`src/rtl/wlan_deinterleaver_pkg.sv`:
```
// Shared 802.11a deinterleaver definitions: modulation codes and per-modulation
// symbol sizes used by both the address generator and the bank control.
package wlan_pkg;

    typedef enum logic [1:0] {
        MOD_BPSK  = 2'b00,
        MOD_QPSK  = 2'b01,
        MOD_16QAM = 2'b10,
        MOD_64QAM = 2'b11
    } mod_e;

    localparam int unsigned MAX_NCBPS = 288;
    localparam int unsigned ADDR_W    = 9;

    localparam logic [ADDR_W-1:0] NCBPS_BPSK  = 9'd48;
    localparam logic [ADDR_W-1:0] NCBPS_QPSK  = 9'd96;
    localparam logic [ADDR_W-1:0] NCBPS_16QAM = 9'd192;
    localparam logic [ADDR_W-1:0] NCBPS_64QAM = 9'd288;

    localparam logic [ADDR_W-1:0] NBPSC_BPSK  = 9'd1;
    localparam logic [ADDR_W-1:0] NBPSC_QPSK  = 9'd2;
    localparam logic [ADDR_W-1:0] NBPSC_16QAM = 9'd4;
    localparam logic [ADDR_W-1:0] NBPSC_64QAM = 9'd6;

    function automatic logic [ADDR_W-1:0] ncbps_of(input mod_e m);
        case (m)
            MOD_BPSK:  return NCBPS_BPSK;
            MOD_QPSK:  return NCBPS_QPSK;
            MOD_16QAM: return NCBPS_16QAM;
            default:   return NCBPS_64QAM;
        endcase
    endfunction

endpackage

```
`src/rtl/wlan_deinterleaver_if.sv`:
```
// Serial bit-stream handshake interfaces for the deinterleaver input and output.
interface wlan_deint_in_if;
    import wlan_pkg::*;
    logic valid;
    logic ready;
    logic data;
    mod_e mod;

    modport master (output valid, data, mod, input ready);
    modport slave  (input valid, data, mod, output ready);
endinterface

interface wlan_deint_out_if;
    import wlan_pkg::*;
    logic valid;
    logic ready;
    logic data;
    logic last;
    mod_e mod;

    modport master (output valid, data, last, mod, input ready);
    modport slave  (input valid, data, last, mod, output ready);
endinterface

```
`src/rtl/wlan_deinterleaver_addr_gen.sv`:
```
// Receive-side permutation: received index j -> original coded index k.
module deint_addr_gen
    import wlan_pkg::*;
(
    input  logic [ADDR_W-1:0] j,
    input  mod_e              mod,
    output logic [ADDR_W-1:0] k
);

    logic [ADDR_W-1:0] q;
    logic [ADDR_W-1:0] t;
    logic [ADDR_W-1:0] i;

    // All terms wrap mod 512; true k < 288, so the truncated result is exact.
    always_comb begin
        q = '0;
        t = '0;
        i = '0;
        k = '0;
        case (mod)
            MOD_BPSK: begin
                i = j;
                k = (i << 4) - (NCBPS_BPSK - 9'd1) * (i / (9'd3 * NBPSC_BPSK));
            end
            MOD_QPSK: begin
                i = j;
                k = (i << 4) - (NCBPS_QPSK - 9'd1) * (i / (9'd3 * NBPSC_QPSK));
            end
            MOD_16QAM: begin
                q = j / (9'd3 * NBPSC_16QAM);
                t = j + q;
                i = {j[8:1], 1'b0} + {8'b0, t[0]};
                k = (i << 4) - (NCBPS_16QAM - 9'd1) * (i / (9'd3 * NBPSC_16QAM));
            end
            default: begin
                q = j / (9'd3 * NBPSC_64QAM);
                t = j + q;
                i = (j / 9'd3) * 9'd3 + (t % 9'd3);
                k = (i << 4) - (NCBPS_64QAM - 9'd1) * (i / (9'd3 * NBPSC_64QAM));
            end
        endcase
    end

endmodule

```
`src/rtl/wlan_deinterleaver.sv`:
```
// 802.11a block deinterleaver with two ping-pong symbol banks; bits are written
// at their permuted address and read out sequentially.
module wlan_deinterleaver
    import wlan_pkg::*;
(
    input  logic              clk,
    input  logic              reset,
    wlan_deint_in_if.slave    in_if,
    wlan_deint_out_if.master  out_if
);

    logic [MAX_NCBPS-1:0] bank [2];
    mod_e                 bank_mod [2];
    logic [1:0]           full;
    logic                 wr_ptr;
    logic                 rd_ptr;
    logic [ADDR_W-1:0]    j_cnt;
    logic [ADDR_W-1:0]    r_cnt;
    logic                 started;
    logic                 hold_bit;
    logic                 hold_last;
    mod_e                 hold_mod;

    mod_e                 wr_mod;
    logic [ADDR_W-1:0]    k;
    logic [ADDR_W-1:0]    wr_n;
    logic [ADDR_W-1:0]    rd_n;
    logic                 in_fire;
    logic                 out_fire;
    logic                 wr_last;
    logic                 rd_last;

    always_comb begin
        wr_mod   = (j_cnt == '0) ? in_if.mod : bank_mod[wr_ptr];
        wr_n     = ncbps_of(wr_mod);
        rd_n     = ncbps_of(bank_mod[rd_ptr]);
        wr_last  = (j_cnt == wr_n - 9'd1);
        rd_last  = (r_cnt == rd_n - 9'd1);
        in_if.ready  = started & ~full[wr_ptr];
        out_if.valid = full[rd_ptr];
        in_fire  = in_if.valid & in_if.ready;
        out_fire = out_if.valid & out_if.ready;
    end

    // Outputs hold the last transferred values while no bank is ready.
    always_comb begin
        out_if.data = hold_bit;
        out_if.last = hold_last;
        out_if.mod  = hold_mod;
        if (out_if.valid) begin
            out_if.data = bank[rd_ptr][r_cnt];
            out_if.last = rd_last;
            out_if.mod  = bank_mod[rd_ptr];
        end
    end

    deint_addr_gen u_addr_gen (
        .j   (j_cnt),
        .mod (wr_mod),
        .k   (k)
    );

    always_ff @(posedge clk) begin
        if (in_fire) bank[wr_ptr][k] <= in_if.data;
    end

    always_ff @(posedge clk or negedge reset) begin
        if (!reset) begin
            full        <= '0;
            wr_ptr      <= 1'b0;
            rd_ptr      <= 1'b0;
            j_cnt       <= '0;
            r_cnt       <= '0;
            started     <= 1'b0;
            hold_bit    <= 1'b0;
            hold_last   <= 1'b0;
            hold_mod    <= MOD_BPSK;
            bank_mod[0] <= MOD_BPSK;
            bank_mod[1] <= MOD_BPSK;
        end else begin
            started <= 1'b1;
            // Write and read banks always differ, so both full updates can land together.
            if (in_fire) begin
                if (j_cnt == '0) bank_mod[wr_ptr] <= in_if.mod;
                if (wr_last) begin
                    full[wr_ptr] <= 1'b1;
                    wr_ptr       <= ~wr_ptr;
                    j_cnt        <= '0;
                end else begin
                    j_cnt <= j_cnt + 9'd1;
                end
            end
            if (out_fire) begin
                hold_bit  <= out_if.data;
                hold_last <= out_if.last;
                hold_mod  <= out_if.mod;
                if (rd_last) begin
                    full[rd_ptr] <= 1'b0;
                    rd_ptr       <= ~rd_ptr;
                    r_cnt        <= '0;
                end else begin
                    r_cnt <= r_cnt + 9'd1;
                end
            end
        end
    end

endmodule

```
`src/flat_wrapper.sv`:
```
// flat-port wrapper written by rule: the top's interface ports become plain ports
module wlan_deinterleaver_flat import wlan_pkg::*;
  (clk, reset, in_if_valid, in_if_data, in_if_mod, in_if_ready, out_if_valid, out_if_data, out_if_last, out_if_mod, out_if_ready);
  wlan_deint_in_if in_if_i ();
  wlan_deint_out_if out_if_i ();
  input  logic clk;
  input  logic reset;
  input wire logic [$bits(in_if_i.valid)-1:0] in_if_valid;
  input wire logic [$bits(in_if_i.data)-1:0] in_if_data;
  input wire logic [$bits(in_if_i.mod)-1:0] in_if_mod;
  output wire logic [$bits(in_if_i.ready)-1:0] in_if_ready;
  output wire logic [$bits(out_if_i.valid)-1:0] out_if_valid;
  output wire logic [$bits(out_if_i.data)-1:0] out_if_data;
  output wire logic [$bits(out_if_i.last)-1:0] out_if_last;
  output wire logic [$bits(out_if_i.mod)-1:0] out_if_mod;
  input wire logic [$bits(out_if_i.ready)-1:0] out_if_ready;
  assign in_if_i.valid = in_if_valid;
  assign in_if_i.data = in_if_data;
  assign in_if_i.mod = in_if_mod;
  assign in_if_ready = in_if_i.ready;
  assign out_if_valid = out_if_i.valid;
  assign out_if_data = out_if_i.data;
  assign out_if_last = out_if_i.last;
  assign out_if_mod = out_if_i.mod;
  assign out_if_i.ready = out_if_ready;
  wlan_deinterleaver u_core (.clk(clk), .reset(reset), .in_if(in_if_i), .out_if(out_if_i));
endmodule
```
`config.mk`:
```
export PLATFORM = ihp-sg13g2
export DESIGN_NAME = wlan_deinterleaver_flat
export DESIGN_NICKNAME = d
export VERILOG_FILES = /design/src/rtl/wlan_deinterleaver_pkg.sv /design/src/rtl/wlan_deinterleaver_if.sv /design/src/rtl/wlan_deinterleaver_addr_gen.sv /design/src/rtl/wlan_deinterleaver.sv /design/src/flat_wrapper.sv
export SDC_FILE = /design/constraint.sdc
export NUM_CORES = 1
export LEC_CHECK = 0
export ABC_CLOCK_PERIOD_IN_PS = 5100
export BUFFER_PORTS_ARGS = -buffer_cell sg13g2_buf_2
export CORE_UTILIZATION = 58
export CTS_CLUSTER_SIZE = 4
export DETAILED_ROUTE_END_ITERATION = 8
export PLACE_DENSITY = 0.82
export SYNTH_ARGS = -nofsm -noshare
export SYNTH_HDL_FRONTEND = slang
export SYNTH_HIERARCHICAL = 1
export SYNTH_SLANG_ARGS = --single-unit
```
`constraint.sdc`:
```
create_clock -name clk -period 5.1 [get_ports clk]
set_clock_uncertainty 0.1 [all_clocks]
set_input_delay 1.02 -clock clk [delete_from_list [all_inputs] [get_ports clk]]
set_output_delay 1.02 -clock clk [all_outputs]
set_load 0.01 [all_outputs]
```
`ihp-sg13g2_excerpts/config.mk`:
```
# Some lines of ihp-sg13g2/config.mk
# The design's config.mk overrides what is set with ?=.
export DONT_USE_CELLS += \
sg13g2_lgcp_1 \
sg13g2_sighold \
sg13g2_slgcp_1 \
sg13g2_dfrbp_2
export IO_PLACER_V ?= Metal2
export IO_PLACER_H ?= Metal3
export MIN_ROUTING_LAYER    ?= Metal2
export MAX_ROUTING_LAYER    ?= Metal5
```
`ihp-sg13g2_excerpts/tech.lef`:
```
# Some lines of ihp-sg13g2/lef/sg13g2_tech.lef
LAYER Metal2
  TYPE ROUTING ;
  DIRECTION VERTICAL ;
  PITCH 0.48 ;
  WIDTH 0.20 ;
END Metal2
LAYER Metal3
  TYPE ROUTING ;
  DIRECTION HORIZONTAL ;
  PITCH 0.42 ;
  WIDTH 0.20 ;
END Metal3
LAYER Metal4
  TYPE ROUTING ;
  DIRECTION VERTICAL ;
  PITCH 0.48 ;
  WIDTH 0.20 ;
END Metal4
LAYER Metal5
  TYPE ROUTING ;
  DIRECTION HORIZONTAL ;
  PITCH 0.42 ;
  WIDTH 0.20 ;
END Metal5
# Some lines of ihp-sg13g2/lef/sg13g2_stdcell.lef
SITE CoreSite
  CLASS CORE ;
  SIZE 0.48 BY 3.78 ;
END CoreSite
```
`ihp-sg13g2_excerpts/setRC.tcl`:
```
# Some lines of ihp-sg13g2/setRC.tcl
# Resistance in kohm and capacitance in pF, per um of wire. Final timing uses extracted values instead.
set_layer_rc -layer Metal2 -resistance 2.53519E-03 -capacitance 1.69121E-04
set_layer_rc -layer Metal3 -resistance 1.54329E-03 -capacitance 1.82832E-04
set_layer_rc -layer Metal4 -resistance 6.31424E-04 -capacitance 1.66454E-04
set_layer_rc -layer Metal5 -resistance 6.84051E-04 -capacitance 8.57431E-05
set_wire_rc -signal -resistance 2.07259E-03 -capacitance 1.73072E-04
set_wire_rc -clock -resistance 2.48603E-03 -capacitance 1.44812E-04
```
`ihp-sg13g2_excerpts/cells.lib`:
```
/* An excerpt, not the whole library; the values are those that the flow read. It holds, for a
   selection of cell families, the type with the most instances after synthesis (run 1). Some cells
   of the worst setup path after layout (run 1) are included. Some of that path's arcs have their
   delay table, in full. Of an arc's conditions, only those that set its delay on the path are kept.
   Other cells, attributes and tables are omitted. */
/* ihp-sg13g2/lib/sg13g2_stdcell_typ_1p20V_25C.lib */
library (sg13g2_stdcell_typ_1p20V_25C) {
  delay_model : table_lookup;
  capacitive_load_unit (1,pf);
  leakage_power_unit : "1pW";
  time_unit : "1ns";
  voltage_unit : "1V";
  nom_temperature : 25;
  nom_voltage : 1.2;
  operating_conditions (sg13g2_stdcell_typ_1p20V_25C) {
    process : 1;
    temperature : 25;
    voltage : 1.2;
  }
  lu_table_template (TIMING_DELAY_7x7ds1) {
    variable_1 : input_net_transition;
    variable_2 : total_output_net_capacitance;
  }
  cell (sg13g2_a221oi_1) {
    area : 14.5152;
    pin (Y) {
      direction : "output";
      function : "!((A1*A2)+(B1*B2)+C1)";
      timing () {
        related_pin : "C1";
        timing_sense : negative_unate;
        timing_type : combinational;
        when : "(!A1 * !A2 * B1 * !B2)";
        cell_rise (TIMING_DELAY_7x7ds1) {
          index_1 ("0.0186, 0.0966, 0.174, 0.3294, 0.6408, 1.263, 2.5074");
          index_2 ("0.001, 0.0234, 0.039, 0.0648, 0.108, 0.18, 0.3");
          values ( \
            "0.0608354, 0.227885, 0.341697, 0.529318, 0.843513, 1.36626, 2.23792", \
            "0.0892334, 0.26018, 0.37449, 0.563122, 0.87719, 1.40026, 2.27207", \
            "0.109292, 0.292247, 0.406441, 0.594483, 0.909389, 1.43285, 2.30499", \
            "0.137198, 0.353747, 0.473468, 0.66322, 0.977477, 1.50082, 2.3732", \
            "0.175883, 0.451569, 0.591102, 0.796462, 1.11776, 1.64131, 2.51338", \
            "0.228116, 0.588272, 0.763505, 1.01112, 1.37087, 1.91693, 2.78838", \
            "0.29925, 0.771963, 1.00366, 1.3207, 1.76815, 2.39893, 3.33436" \
          );
        }
      }
    }
    pin (A1) {
      direction : "input";
      capacitance : 0.00296655;
    }
    pin (A2) {
      direction : "input";
      capacitance : 0.00300247;
    }
    pin (B1) {
      direction : "input";
      capacitance : 0.00292453;
    }
    pin (B2) {
      direction : "input";
      capacitance : 0.00302059;
    }
    pin (C1) {
      direction : "input";
      capacitance : 0.0028559;
    }
  }
  cell (sg13g2_buf_8) {
    area : 23.5872;
    pin (X) {
      direction : "output";
      function : "A";
      timing () {
        related_pin : "A";
        timing_sense : positive_unate;
        timing_type : combinational;
        cell_rise (TIMING_DELAY_7x7ds1) {
          index_1 ("0.0186, 0.0966, 0.174, 0.3294, 0.6408, 1.263, 2.5074");
          index_2 ("0.001, 0.1872, 0.312, 0.5184, 0.864, 1.44, 2.4");
          values ( \
            "0.0558704, 0.128711, 0.172578, 0.244419, 0.365035, 0.565099, 0.898737", \
            "0.0936785, 0.167695, 0.211413, 0.283443, 0.403843, 0.604508, 0.938082", \
            "0.118276, 0.194256, 0.23788, 0.309986, 0.430223, 0.630608, 0.964049", \
            "0.153844, 0.234287, 0.277558, 0.348997, 0.468887, 0.668695, 1.00243", \
            "0.202884, 0.292883, 0.335451, 0.406911, 0.526009, 0.725633, 1.05896", \
            "0.269509, 0.377137, 0.419155, 0.489546, 0.608051, 0.806617, 1.13888", \
            "0.359444, 0.487487, 0.536873, 0.606497, 0.725066, 0.923544, 1.25452" \
          );
        }
      }
    }
    pin (A) {
      direction : "input";
      capacitance : 0.00856578;
    }
  }
  cell (sg13g2_dfrbpq_1) {
    area : 48.9888;
    cell_leakage_power : 510.516;
    pin (Q) {
      direction : "output";
      function : "IQ";
    }
    pin (CLK) {
      direction : "input";
      capacitance : 0.00276968;
    }
    pin (D) {
      direction : "input";
      capacitance : 0.00141962;
    }
    pin (RESET_B) {
      direction : "input";
      capacitance : 0.00508666;
    }
    ff (IQ,IQN) {
      clear : "RESET_B'";
      clocked_on : "CLK";
      next_state : "D";
    }
  }
  cell (sg13g2_mux2_1) {
    area : 18.144;
    cell_leakage_power : 246.339;
    pin (X) {
      direction : "output";
      function : "(!S*A0)+(S*A1)";
      timing () {
        related_pin : "S";
        timing_sense : negative_unate;
        timing_type : combinational;
        when : "(A0 * !A1)";
        cell_fall (TIMING_DELAY_7x7ds1) {
          index_1 ("0.0186, 0.0966, 0.174, 0.3294, 0.6408, 1.263, 2.5074");
          index_2 ("0.001, 0.0234, 0.039, 0.0648, 0.108, 0.18, 0.3");
          values ( \
            "0.138607, 0.204684, 0.240811, 0.299048, 0.395457, 0.555442, 0.821987", \
            "0.171992, 0.237997, 0.274246, 0.332492, 0.428918, 0.58914, 0.855724", \
            "0.193266, 0.259153, 0.295551, 0.353757, 0.450214, 0.610351, 0.876965", \
            "0.223782, 0.289763, 0.326061, 0.384371, 0.480781, 0.640974, 0.90745", \
            "0.268417, 0.334422, 0.370815, 0.429111, 0.525507, 0.685743, 0.952196", \
            "0.330238, 0.396961, 0.433315, 0.491585, 0.588106, 0.748273, 1.01484", \
            "0.412935, 0.481315, 0.517845, 0.576458, 0.672935, 0.833431, 1.0999" \
          );
        }
      }
    }
    pin (A0) {
      direction : "input";
      capacitance : 0.00278055;
    }
    pin (A1) {
      direction : "input";
      capacitance : 0.00288461;
    }
    pin (S) {
      direction : "input";
      capacitance : 0.00505031;
    }
  }
  cell (sg13g2_nand2_1) {
    area : 7.2576;
    cell_leakage_power : 81.2456;
    pin (Y) {
      direction : "output";
      function : "!(A*B)";
    }
    pin (A) {
      direction : "input";
      capacitance : 0.00288593;
    }
    pin (B) {
      direction : "input";
      capacitance : 0.00297812;
    }
  }
  cell (sg13g2_nor2_1) {
    area : 7.2576;
    cell_leakage_power : 82.9235;
    pin (Y) {
      direction : "output";
      function : "!(A+B)";
    }
    pin (A) {
      direction : "input";
      capacitance : 0.00304068;
    }
    pin (B) {
      direction : "input";
      capacitance : 0.00291906;
    }
  }
}
```
## After elaboration in Yosys (flattened, before gate mapping)

Memory sizes are Yosys's and may differ from the RTL's.
Index checks and enable logic that the tools add are counted.
W data, S select, Z words.

- Output and inout bits: 6
- Bits in writable memories: 576
- Bits in latches: 0
- Word-level logic and storage cells: 109
- Memories: 1
- Memory bits (read-only): 0
- Flip-flop bits (word level): 31

Memories:

| name | depth | width | rd ports | clocked after Yosys merged registers in | write ports | RTL line | source |
|---|---|---|---|---|---|---|---|
| u_core.bank | 2 | 288 | 1 | 0 | 1 | wlan_deinterleaver.sv:12 | `logic [MAX_NCBPS-1:0] bank [2];` |

- Shift-type cells: 0
- Order comparisons: 10
- Add/sub/neg operators: 12
- Bitwise logic cells: 11
- $mul: 5
- Div/mod/pow operators: 7
- Mux-type cells: 36
- Eq/ne operators: 6
- Reductions and logical operators: 10

Operators with widths:

| kind | number |
|---|---|
| $mux W288 | 1 |
| $pmux W9 S3 | 3 |
| $sub A9 B9 Y9 | 4 |
| $mux W2 | 13 |
| $lt A9 B10 Y1 const B | 2 |
| $add A9 B1 Y9 const B | 2 |
| $add A9 B9 Y9 | 2 |
| $div A9 B4 Y9 const B | 2 |
| $div A9 B5 Y9 const B | 2 |
| $eq A9 B9 Y1 | 2 |
| $mux W9 | 2 |
| $sub A9 B1 Y9 const B | 2 |
| $mux W1 | 11 |
| $add A9 B1 Y9 | 1 |
| $bmux W1 S9 | 1 |
| $demux W1 S9 | 1 |
| $div A9 B2 Y9 const B | 1 |
| $div A9 B3 Y9 const B | 1 |
| $ge A9 B1 Y1 const B | 1 |
| $logic_not A9 Y1 | 1 |
| $mod A9 B2 Y9 const B | 1 |
| $mul A6 B9 Y9 const A | 1 |
| $mul A7 B9 Y9 const A | 1 |
| $mul A8 B9 Y9 const A | 1 |
| other kinds (21) | 38 |

## Logic depth before layout (Yosys ltp)

Gate-level depths: netlist (run 1).

- Depth after elaboration: 14
- Gate-level depth with buffers: 47
- Depth with buffers taken out: 30

## Cells and area by module

The synthesis (run 1) kept the hierarchy.

Modules (own cells, without submodules):

| module | area an instance (µm²) | seq. area each (µm²) | instances | cells an instance |
|---|---|---|---|---|
| wlan_deinterleaver | 58,344.9 | 29,736.2 | 1 | 2,749 |
| deint_addr_gen | 11,443.6 | 0.0 | 1 | 1,135 |

## Worst setup path before layout (run 1)

OpenSTA, ideal clock, no wires.

- Path type: flip-flop to flip-flop
- Start: reg u_core.j_cnt[5]
- End: mem u_core.bank[0][142]
- Path slack: -0.292 ns
- Arrival time: 5.170 ns
- Required time: 4.878 ns
- Cell stages (with the launch flop): 46
- Cells stage by stage: dfrbpq_1 buf_8 nand2b_1 buf_8 nand4_1 a221oi_1 or4_1 buf_4 a221oi_1 a22oi_1 buf_4 mux2_1 a221oi_1 a21o_1 and3_1 buf_8 o21ai_1 nor4_2 [... 10 more ...] buf_4 mux2_1 buf_4 and4_1 or3_1 and3_1 nor2_1 nor4_1 nand3b_1 buf_1 nor2b_1 buf_1 nor2b_1 nand2_1 buf_2 buf_4 nor2_1 mux2_1

- Word-level cells in the longest chain between the ends: 13
- Elaborated cells on any way between the ends: 32
- Classes of those cells: add/sub (8); mul (5); div (7); order compare (2); eq/ne (2); mux (5); reduce/logical (3)

Ends and longest elaborated chain:

| item | RTL line | source |
|---|---|---|
| from (decl) | wlan_deinterleaver.sv:17 | `logic [ADDR_W-1:0] j_cnt;` |
| from (signal assigned) | wlan_deinterleaver.sv:90 | `j_cnt <= j_cnt + 9'd1;` |
| $div A9 B5 Y9 | wlan_deinterleaver_addr_gen.sv:36 | `q = j / (9'd3 * NBPSC_64QAM);` |
| $add A9 B9 Y9 | wlan_deinterleaver_addr_gen.sv:37 | `t = j + q;` |
| $mod A9 B2 Y9 | wlan_deinterleaver_addr_gen.sv:38 | `i = (j / 9'd3) * 9'd3 + (t % 9'd3);` |
| $add A9 B9 Y9 | wlan_deinterleaver_addr_gen.sv:38 |  |
| $div A9 B5 Y9 | wlan_deinterleaver_addr_gen.sv:39 | `k = (i << 4) - (NCBPS_64QAM - 9'd1) * (i / (9'd3 * NBPSC_64QAM));` |
| $mul A9 B9 Y9 | wlan_deinterleaver_addr_gen.sv:39 |  |
| $sub A9 B9 Y9 | wlan_deinterleaver_addr_gen.sv:39 |  |
| $pmux W9 S3 (*) | wlan_deinterleaver_addr_gen.sv:20 | `case (mod)` |
| named net u_core.k[7] | wlan_deinterleaver.sv:25 | `logic [ADDR_W-1:0] k;` |
| $lt A9 B10 Y1 (not written as such) or $ge A9 B1 Y1 (tied branches) | wlan_deinterleaver.sv:64 | `if (in_fire) bank[wr_ptr][k] <= in_if.data;` |
| $logic_and A1 B1 Y1 (not written as such) | wlan_deinterleaver.sv:64 |  |
| $mux W1 (not written as such) | wlan_deinterleaver.sv:64 |  |
| $demux W1 S9 (*) | wlan_deinterleaver.sv:64 |  |
| $mux W288 (not written as such) (*) | wlan_deinterleaver.sv:64 |  |
| to (decl) | wlan_deinterleaver.sv:12 |  |

Mark *: on every way through the listed nets, which the timed path passes. The rest lies on a longest branch.

## Worst setup path after layout (run 1)

- Start: reg u_core.j_cnt[4]
- End: mem u_core.bank[1][148]

Same word-level chain as after synthesis.

## The excerpt's cells in the synthesized netlist (run 1)

Instances and area:

| cell type | number | area (µm²) |
|---|---|---|
| mux2_1 | 705 | 12,791.5 |
| dfrbpq_1 | 607 | 29,736.2 |
| nor2_1 | 542 | 3,933.6 |
| nand2_1 | 456 | 3,309.5 |
| a221oi_1 | 94 | 1,364.4 |
| buf_8 | 50 | 1,179.4 |
| types not in the excerpt (37) | 1,430 | 17,473.9 |
| total | 3,884 | 69,788.5 |

## Slew, load and delay along the final worst setup path (run 1)

Extracted parasitics: loads include the wires, and delays are computed at the effective capacitance, not at the whole load.

- Path type: flip-flop to flip-flop
- Launch clock arrival: 0.4046 ns

Arcs:

| cell type | arc | edge in and out | input wire delay (ns) | input slew (ns) | output load (pF) | cell delay (ns) |
|---|---|---|---|---|---|---|
| dfrbpq_2 | CLK->Q | rise->fall | 0.0000 | 0.0211 | 0.0279 | 0.2045 |
| buf_2 | A->X | fall->fall | 0.0002 | 0.0551 | 0.0122 | 0.0932 |
| nor2b_2 | A->Y | fall->rise | 0.0002 | 0.0319 | 0.0179 | 0.0853 |
| buf_4 | A->X | rise->rise | 0.0001 | 0.0895 | 0.0408 | 0.1414 |
| a21oi_1 | A2->Y | rise->fall | 0.0006 | 0.0572 | 0.0103 | 0.0988 |
| a221oi_1 | A1->Y | fall->rise | 0.0001 | 0.0884 | 0.0084 | 0.1991 |
| or4_1 | D->X | rise->rise | 0.0001 | 0.1774 | 0.0203 | 0.1780 |
| buf_1 | A->X | rise->rise | 0.0002 | 0.0928 | 0.0148 | 0.1219 |
| a21oi_2 | A2->Y | rise->fall | 0.0003 | 0.0692 | 0.0090 | 0.0769 |
| a21o_1 | A2->X | fall->fall | 0.0001 | 0.0561 | 0.0040 | 0.1242 |
| a221oi_1 | C1->Y | fall->rise | 0.0000 | 0.0301 | 0.0138 | 0.1604 |
| buf_8 | A->X | rise->rise | 0.0002 | 0.2308 | 0.0222 | 0.1401 |
| [... 20 more ...] | n/a | n/a | n/a | n/a | n/a | n/a |
| nor4_2 | B->Y | fall->rise | 0.0002 | 0.0691 | 0.0086 | 0.1685 |
| nand3b_1 | A_N->Y | rise->rise | 0.0002 | 0.1367 | 0.0262 | 0.1722 |
| buf_1 | A->X | rise->rise | 0.0006 | 0.1402 | 0.0037 | 0.1027 |
| nor2b_2 | B_N->Y | rise->rise | 0.0000 | 0.0296 | 0.0140 | 0.1223 |
| buf_8 | A->X | rise->rise | 0.0002 | 0.0794 | 0.0420 | 0.1011 |
| nor2b_2 | B_N->Y | rise->rise | 0.0015 | 0.0355 | 0.0226 | 0.1506 |
| nand2_2 | B->Y | rise->fall | 0.0003 | 0.1076 | 0.0133 | 0.0900 |
| buf_8 | A->X | fall->fall | 0.0002 | 0.0576 | 0.1015 | 0.1142 |
| buf_4 | A->X | fall->fall | 0.0033 | 0.0550 | 0.0174 | 0.0913 |
| buf_16 | A->X | fall->fall | 0.0001 | 0.0286 | 0.0304 | 0.0731 |
| nor2_2 | B->Y | fall->rise | 0.0005 | 0.0218 | 0.0133 | 0.0696 |
| mux2_1 | S->X | rise->fall | 0.0002 | 0.0733 | 0.0100 | 0.1885 |

- Arrival time: 6.3294 ns
- Required time: 5.2754 ns
- Path slack: -1.0541 ns

==> results of run 1 <==
timing repair:
action / 4_1_cts / 5_1_grt
setup endpoints to repair: 576 / 576
pin swaps: 199 / 50
gates resized for setup: 503 / 140
setup buffers: 74 / 49
layout by cell type (no fill, tap or decap), types with 11 or more instances in the layout:
cell type	count
inv_1	46
a22oi_1	63
dfrbpq_1	601
buf_2	118
buf_4	52
a21oi_2	13
xnor2_1	96
nor2_1	211
and3_1	11
mux4_1	113
nand2_1	220
nor3_1	54
nand3_1	66
nand4_1	35
nor4_1	18
buf_8	107
a21o_1	39
or2_1	29
nand2b_1	46
o21ai_1	152
tiehi	577
nor2_2	335
a21oi_1	100
nor2b_1	25
buf_16	284
buf_1	728
and4_1	11
mux2_1	703
a221oi_1	94
and2_1	40
xor2_1	16
nand2_2	240
critical path, delay by kind of cell, from the launching register on:
kind / cells / cell delay, ps
AO/OA/AOI/OAI: 13 / 2020
flip-flops: 1 / 200
buffers and inverters: 13 / 1440
multiplexers: 2 / 350
AND/OR/NAND/NOR: 15 / 1890
cell type report:
cell class	count	area [um2]	area share (%)
clock buffers	213	9510	10.1
multi-input cells	2790	37200	39.6
flip-flops and latches	607	29700	31.7
tie cells	577	4190	4.46
inverters	50	281	0.299
repair buffers	1076	13000	13.8
clock inverters	1	5.44	0.00579
metrics by stage:
step / TNS [ps] / hold WS, ps / instances / setup WS [ps]
floorplan: -17570 / 168 / 4460 / -123
global placement: -233690 / 182 / 4982 / -482
detailed placement: -326260 / 182 / 4982 / -684
CTS: -245190 / 199 / 5269 / -494
global route: -757220 / 217 / 5314 / -1430
finish: -537010 / 217 / 5314 / -1050
final timing paths:
kind	start	end	cells past startpoint	slack [ps]
worst min register to register	u_core/bank[1][283]	u_core/bank[1][283]	1	220
worst max register to register	u_core/j_cnt[4]	u_core/bank[1][148]	43	-1050
worst max-delay path	u_core/j_cnt[4]	u_core/bank[1][148]	43	-1050
worst min-delay path	u_core/bank[1][283]	u_core/bank[1][283]	1	220
max in group asynchronous	reset	u_core/full[0]	3	3540
min in group asynchronous	reset	u_core/j_cnt[0]	1	700
sequential cells by signal (all words and copies together), names as in the netlist:
signal / count
u_core/bank: 576
u_core/bank_mod: 4
u_core/full: 2
u_core/hold_bit: 1
u_core/hold_last: 1
u_core/hold_mod: 2
u_core/j_cnt: 9
u_core/r_cnt: 9
u_core/rd_ptr: 1
u_core/started: 1
u_core/wr_ptr: 1
metal layers:
layer	wire length [um]	GRT usage, %
Metal5	984	0.0347
Metal4	43600	5.29
Metal3	79400	22.4
Metal2	104000	46.4
kinds of logic (layout without fill, tap and decap cells):
family	count (synthesis)	count (layout)	share of synthesized area, %
AO/OA/AOI/OAI	461	461	7.15
XOR/XNOR	112	112	2.33
buffers and inverters	486	1340	7.18
flip-flops	607	607	42.6
multiplexers	818	818	24.5
other	1	577	0.0104
AND/OR/NAND/NOR	1399	1399	16.2
==> results.py, run 1 <==
metrics = {
    "run_status": {
        "status": "finished with violations",
        "violations": "max-fanout violations, negative setup slack",
    },
    "flow_run": {
        "maxCapViolations": 0,
    },
    "grt": {
        "grt_usage_pct": 17.8,
        "antenna_found_initial": 0,
        "grt_pass1_vias": 36400,
        "grt_pass1_wl_mm": 300,
        "grt_max_degree": 17,
        "overflow": 0,
    },
    "floorplan": {
        "die-area_mm2": 0.146,
        "io_pins": 13,
        "start_util_pct": 58.5,
        "row_count": 91,
        "tap_cells": 0,
        "die_w_um": 382,
        "core_mm2": 0.119,
        "die_h_um": 382,
    },
    "timing": {
        "setup_ws_ps": -1050,
        "fin_crit_ps": 6150,
        "drv_fanout": 1,
        "setup_viol_count_final": 576,
        "rsz0062_at_grt": "yes",
        "relSlewSlack_pct": 75.9,
        "fmax_ghz": 0.162,
        "period_share_pct": 121,
        "maxSlewViolCount": 0,
        "hold_viol_final": 0,
        "worst_slew_pin_slew_ps": 603,
    },
    "clock_tree": {
        "h-tree-depth": 5,
        "cts.sinks": 607,
        "cts_buffers": 201,
        "cts_tree": "done",
        "clockBufferDepth": 4,
        "clkSlewWorstSetupHoldPaths_ps": 20,
        "cts_root_buffer": "buf_16",
        "clock_latency_ps": 420,
        "cts_hold_buffers": 0,
    },
    "critical_path": {
        "worst_setup_path_end_kind": "flip-flop",
        "slowest_stage": "a221oi_1",
        "arrival_ps": 6330,
        "worst-path-max-fanout": 8,
        "critical_path_class": "reg -> reg",
        "slowest_delay_ps": 230,
        "start_kind": "flip-flop",
        "required_ps": 5280,
    },
    "synth": {
        "syn-instance-count": 3884,
        "synthTopCellsByArea": "dfrbpq_1 (43%), mux2_1 (18%), mux4_1 (6.2%), nor2_1 (5.6%), nand2_1 (4.7%)",
        "ys_warn_count": 5,
        "synth_ff_type": "dfrbpq_1",
        "yosysSeqAreaShare_pct": 42.6,
        "synth_cell_types": 43,
        "synth_most_common_cell": "mux2_1",
        "synth_top_cell_by_area": "dfrbpq_1",
        "avgSynthCellArea_um2": 18.0,
        "synth_commonest_cells": "mux2_1 (705), dfrbpq_1 (607), nor2_1 (542)",
        "synth_top_area_share_pct": 42.6,
        "synth_area_mm2": 0.0698,
        "synth_seq_cells": 607,
    },
    "final_layout": {
        "area_growth_pct": 34.6,
        "n_fill_cell": 3789,
        "antenna_cells": 0,
        "final_area_mm2": 0.0939,
        "final_core_util_pct": 78.8,
        "fin_nets": 5310,
        "drive_above_1_share_pct": 22.5,
    },
    "routing": {
        "wl_per_cell_um": 42.9,
        "vias": 39900,
        "drt_wl_total_mm": 228,
        "first_iter_violations": 5057,
        "routed_via_density": 7.51,
        "drc_errors": 0,
        "drtPass1Iterations": 5,
        "drt.antenna.violating_nets": 0,
    },
    "placement": {
        "gp_congestion": 0.548,
        "io_buffer_count": 12,
        "placedInstanceArea_mm2": 0.0792,
        "dp_hpwl_mm": 116,
    },
    "min_path": {
        "hold_path_class": "reg -> reg",
    },
}
Power of run 1 is not shown: default switching activity piles up to over one toggle a cycle in this logic, so the estimate is an artifact.
==> run 2: changes to the inputs <==
--- a/config.mk
+++ b/config.mk
@@ -11,6 +11,7 @@
 export CTS_CLUSTER_SIZE = 4
 export DETAILED_ROUTE_END_ITERATION = 8
 export PLACE_DENSITY = 0.82
+export SKIP_CTS_REPAIR_TIMING = 1
 export SYNTH_ARGS = -nofsm -noshare
 export SYNTH_HDL_FRONTEND = slang
 export SYNTH_HIERARCHICAL = 1
==> run 2 against run 1 <==
  * Core utilization decreased by 3.5 points
  * Non-clock buffer count decreased by 74
  * The run still ends with max-fanout violations, negative setup slack unresolved
  * Sequential share of layout area increased by 1.5 points
==> results.py, run 2 (synthesis gave the netlist of run 1 again) <==
metrics = {
    "grt": {
        "grt_max_degree": 17,
        "overflow": 0,
        "antenna_found_initial": 0,
        "grt_pass1_vias": 34000,
        "grt_usage_pct": 15.2,
        "grt_pass1_wl_mm": 262,
    },
    "flow_run": {
        "maxCapViolations": 0,
    },
    "critical_path": {
        "r2r_cells": 40,
        "worst_setup_path_end_kind": "flip-flop",
        "critical_path_class": "reg -> reg",
        "slowest_stage": "dfrbpq_1",
        "arrival_ps": 6200,
        "required_ps": 5270,
        "worst-path-max-fanout": 8,
        "crit_top_cell": "buf_1",
        "start_kind": "flip-flop",
        "slowest_delay_ps": 260,
    },
    "final_layout": {
        "top_register": "u_core/bank",
        "final_core_util_pct": 75.3,
        "drive_above_1_share_pct": 15.8,
        "n_fill_cell": 4326,
        "register_area_mm2": 0.0297,
        "area_growth_pct": 28.6,
        "final_cell_mix": "buf_1 (710), mux2_1 (704), dfrbpq_1 (602)",
        "final_common_cell": "buf_1",
        "largest_reg_flops": 576,
        "multi_input_area_mm2": 0.0361,
        "fin_nets": 5236,
        "top_regs": "u_core/bank x576, u_core/j_cnt x9, u_core/r_cnt x9",
        "antenna_cells": 0,
    },
    "clock_tree": {
        "clock_latency_ps": 410,
        "h-tree-depth": 5,
        "cts_root_buffer": "buf_16",
        "cts_buffers": 201,
        "clkSlewWorstSetupHoldPaths_ps": 20,
        "cts_tree": "done",
        "clockBufferDepth": 4,
        "cts.sinks": 607,
    },
    "timing": {
        "fin_crit_ps": 6030,
        "setup_ws_ps": -928,
        "hold_viol_final": 0,
        "relSlewSlack_pct": 78.7,
        "rsz0062_at_grt": "yes",
        "fmax_ghz": 0.166,
        "drv_fanout": 1,
        "setup_viol_count_final": 576,
        "period_share_pct": 118,
        "maxSlewViolCount": 0,
        "whs_ps": 207,
        "worst_slew_pin_slew_ps": 533,
    },
    "min_path": {
        "hold_path_class": "reg -> reg",
        "hold_depth": 2,
    },
    "placement": {
        "gp_congestion": 0.548,
        "place_ws_ps": -684,
        "dp_hpwl_mm": 116,
        "io_buffer_count": 12,
    },
    "floorplan": {
        "die_h_um": 382,
        "start_util_pct": 58.5,
        "core_mm2": 0.119,
        "io_pins": 13,
        "row_count": 91,
        "die_w_um": 382,
        "die-area_mm2": 0.146,
        "tap_cells": 0,
    },
    "routing": {
        "drt_wl_total_mm": 182,
        "first_iter_violations": 3434,
        "wl_per_cell_um": 34.7,
        "drtPass1Iterations": 7,
        "drc_errors": 0,
        "routed_via_density": 6.80,
        "drt.antenna.violating_nets": 0,
        "vias": 35600,
    },
    "run_status": {
        "violations": "max-fanout violations, negative setup slack",
        "status": "finished with violations",
    },
}
run 2: layout make-up:
type,count,area share (%)
clock buffer,213,10.6
clock inverter,1,0.00606
inverter,50,0.311
multi-input combinational,2790,40.2
sequential,607,33.1
tie,577,4.66
timing repair buffer,1002,11.1
run 2: metrics by stage:
stage | cell area, um2 | setup TNS, ps | std cells
detailed placement | 79200 | -326260 | 4982
global placement | 79200 | -233690 | 4982
finish | 89800 | -450640 | 5240
global route | 89800 | -626870 | 5240
CTS | 88700 | -370890 | 5196
floorplan | 75000 | -17570 | 4460
run 2: per-layer routing:
layer / GRT usage [%] / vias up / routed length (um)
Metal2: 40.3 / 16800 / 92000
Metal5: 0.0903 / - / 576
Metal3: 20.3 / 2520 / 67400
Metal1: - / 16300 / -
Metal4: 2.36 / 44 / 21900
run 2: final timing paths:
check | endpoint | from | slack [ps]
max in group asynchronous | u_core/hold_bit | reset | 3590
min | u_core/full[0] | u_core/full[0] | 210
min in group asynchronous | u_core/j_cnt[0] | reset | 700
min reg2reg | u_core/full[0] | u_core/full[0] | 210
max reg2reg | u_core/bank[0][144] | u_core/j_cnt[6] | -930
max | u_core/bank[0][144] | u_core/j_cnt[6] | -930
run 2: worst max-delay path: cells and delay by family, from the launching register on:
kind | cells | cell delay, ps
simple gates | 19 | 2750
buf+inv | 11 | 1190
flops | 1 | 260
compound gates | 9 | 1410
mux | 1 | 200
Power of run 2 is left out for the same reason.
==> run 3: changes to the inputs <==
--- a/config.mk
+++ b/config.mk
@@ -5,10 +5,11 @@
 export SDC_FILE = /design/constraint.sdc
 export NUM_CORES = 1
 export LEC_CHECK = 0
+export ABC_AREA = 1
 export ABC_CLOCK_PERIOD_IN_PS = 5100
 export BUFFER_PORTS_ARGS = -buffer_cell sg13g2_buf_2
 export CORE_UTILIZATION = 58
-export CTS_CLUSTER_SIZE = 4
+export CTS_CLUSTER_SIZE = 5
 export DETAILED_ROUTE_END_ITERATION = 8
 export PLACE_DENSITY = 0.82
 export SKIP_CTS_REPAIR_TIMING = 1
==> run 3 against run 2 <==
  * The run still ends with max-fanout violations, negative setup slack unresolved
  * Non-clock buffer count is 101 lower
  * Core utilization shrank 0.82 points
  * Register-to-register slack got worse by 1100 ps
  * Setup slack got worse by 1100 ps
  * Via count rose by 11%
  * Synthesized cell count grew 30%
  * Sequential share of layout area up 1.3 points
  * Critical path type unchanged
==> results.py, run 3 <==
metrics = {
    "run_status": {
        "status": "finished with violations",
        "violations": "max-fanout violations, negative setup slack",
    },
    "floorplan": {
        "start_util_pct": 58.4,
        "tap_cells": 0,
        "row_count": 90,
        "die_h_um": 377,
        "io_pins": 13,
        "core_mm2": 0.116,
        "die_w_um": 377,
        "die-area_mm2": 0.142,
    },
    "timing": {
        "rsz0062_at_grt": "yes",
        "worst_slew_pin_slew_ps": 664,
        "setup_viol_count_final": 576,
        "maxSlewViolCount": 0,
        "fin_crit_ps": 7160,
        "drv_fanout": 1,
        "fmax_ghz": 0.140,
        "period_share_pct": 140,
        "relSlewSlack_pct": 73.5,
        "setup_ws_ps": -2060,
        "hold_viol_final": 0,
        "whs_ps": 185,
    },
    "min_path": {
        "hold_path_class": "reg -> reg",
        "hp-start": "u_core/bank[0][272]",
    },
    "routing": {
        "drc_errors": 0,
        "dr_wl_metal4_mm": 16.8,
        "drtPass1Iterations": 6,
        "metal2_length_mm": 82.8,
        "drt_wl_total_mm": 170,
        "first_iter_violations": 3173,
        "vias": 39600,
        "routed_via_density": 6.29,
        "wl_per_cell_um": 27.0,
        "wl_metal3_mm": 69.3,
        "drt.antenna.violating_nets": 0,
    },
    "synth": {
        "synth_comb_area_leader": "simple AND/OR/NAND/NOR gates",
        "synth_most_common_cell": "nand2_1",
        "synth_cell_types": 35,
        "synthXorXnorAreaFrac_pct": 2.42,
        "synth_seq_cells": 607,
        "ys_warn_count": 5,
        "synth_compound_area_share_pct": 12.6,
        "synth_top_area_share_pct": 43.8,
        "synth_commonest_cells": "nand2_1 (1169), nand3_1 (824), o21ai_1 (712)",
        "yosysSeqAreaShare_pct": 43.8,
        "synth_top_cell_by_area": "dfrbpq_1",
        "synth_area_mm2": 0.0678,
        "synthTopCellsByArea": "dfrbpq_1 (44%), nand2_1 (13%), nand3_1 (11%), o21ai_1 (9.5%), nand2b_1 (2.9%)",
        "synthMuxAreaShare_pct": 0.241,
        "syn-instance-count": 5057,
        "synth_ff_type": "dfrbpq_1",
        "avgSynthCellArea_um2": 13.4,
        "synth-simple-area-share_pct": 32.5,
    },
    "critical_path": {
        "start_kind": "flip-flop",
        "cp-startpoint": "u_core/j_cnt[6]",
        "crit_top_cell": "nand2_2",
        "required_ps": 5260,
        "slowest_delay_ps": 220,
        "arrival_ps": 7320,
        "r2r_setup_slack_ps": -2060,
        "worst_setup_path_end_kind": "flip-flop",
        "slowest_stage": "buf_4",
        "critical_path_class": "reg -> reg",
        "worstReg2RegStart": "u_core/j_cnt[6]",
        "worst-path-max-fanout": 8,
    },
    "grt": {
        "grt_max_degree": 17,
        "grt_pass1_vias": 36400,
        "antenna_found_initial": 0,
        "grt_pass1_wl_mm": 253,
        "grt_usage_pct": 14.7,
        "overflow": 0,
    },
    "clock_tree": {
        "clockBufferDepth": 4,
        "cts_tree": "done",
        "cts.sinks": 607,
        "h-tree-depth": 5,
        "cts_buffers": 171,
        "cts_root_buffer": "buf_16",
        "clock_latency_ps": 400,
        "clkSlewWorstSetupHoldPaths_ps": 30,
    },
    "final_layout": {
        "top_regs": "u_core/bank x576, u_core/j_cnt x9, u_core/r_cnt x9",
        "antenna_cells": 0,
        "area_growth_pct": 27.5,
        "top_register": "u_core/bank",
        "fin_nets": 6291,
        "final_cell_mix": "nand2_1 (1142), nand3_1 (824), o21ai_1 (712)",
        "drive_above_1_share_pct": 9.55,
        "final_common_cell": "nand2_1",
        "largest_reg_flops": 576,
        "n_fill_cell": 4877,
    },
    "placement": {
        "io_buffer_count": 12,
        "dp_hpwl_mm": 118,
        "gp_congestion": 0.465,
    },
    "flow_run": {
        "maxCapViolations": 0,
    },
}
==> run 3: changes by cell type after synthesis, moves of 57 or more <==
| cell | before | now |
|---|---|---|
| nand2_2 | 4 | 61 |
| a221oi_1 | 94 | 3 |
| buf_2 | 69 | 129 |
| nand2b_1 | 50 | 220 |
| nand3_1 | 66 | 824 |
| mux2_1 | 705 | 9 |
| o21ai_1 | 152 | 712 |
| nor2_1 | 542 | 244 |
| nand2_1 | 456 | 1169 |
| inv_1 | 46 | 275 |
| a21oi_1 | 105 | 183 |
| mux4_1 | 113 | 0 |
==> run 3: metal layers <==
metal / GRT usage (%) / share of wire, % / vias up
Metal1: - / - / 19100
Metal2: 36.7 / 49 / 18000
Metal3: 22.5 / 41 / 2449
Metal4: 1.18 / 9.9 / 51
Metal5: 0.0599 / 0.42 / -
==> run 3: kinds of logic after synthesis <==
group	after synthesis
simple gates	2677
compound gates	931
buf+inv	719
flops	607
xor+xnor	113
mux	9
other cells	1
==> run 3: path summary, 6_finish.rpt <==
| check | end | cells past startpoint |
|---|---|---|
| worst max-delay path | u_core/bank[0][260] | 80 |
| worst min-delay path | u_core/bank[0][272] | 2 |
| worst max register to register | u_core/bank[0][260] | 80 |
| worst min register to register | u_core/bank[0][272] | 2 |
| max in group asynchronous | u_core/r_cnt[3] | 3 |
| min in group asynchronous | u_core/full[1] | 1 |
==> run 3: worst max-delay path, delay by kind of cell, from the launching register on <==
family	cells	cell delay, ps
buffers and inverters	10	1110
AOI/OAI and AO/OA	7	670
DFF	1	180
xor gates and xnor gates	2	300
and+or+nand+nor	61	4600
==> run 3: layout make-up <==
cell class / count / area (um2) / area share [%]
flip-flops and latches: 607 / 29700 / 34.4
clock buffers: 181 / 8070 / 9.33
tie cells: 577 / 4190 / 4.84
multi-input cells: 3730 / 32600 / 37.7
repair buffers: 901 / 10200 / 11.7
inverters: 296 / 1690 / 1.96
==> run 3: stage by stage <==
stage | instance area, um2 | setup TNS (ps) | worst slack [ps] | utilization [%] | cells
2_1_floorplan | 72200 | -697780 | -1230 | - | 5633
3_3_place_gp | 77000 | -778080 | -1410 | 66.3 | 6054
3_5_place_dp | 77000 | -1052070 | -1940 | 66.3 | 6054
4_1_cts | 85100 | -1075510 | -2000 | 73.3 | 6235
5_1_grt | 86500 | -1455750 | -2660 | 74.5 | 6292
6_report | 86500 | -1096970 | -2060 | 74.5 | 6292
Power of run 3 is left out for the same reason.
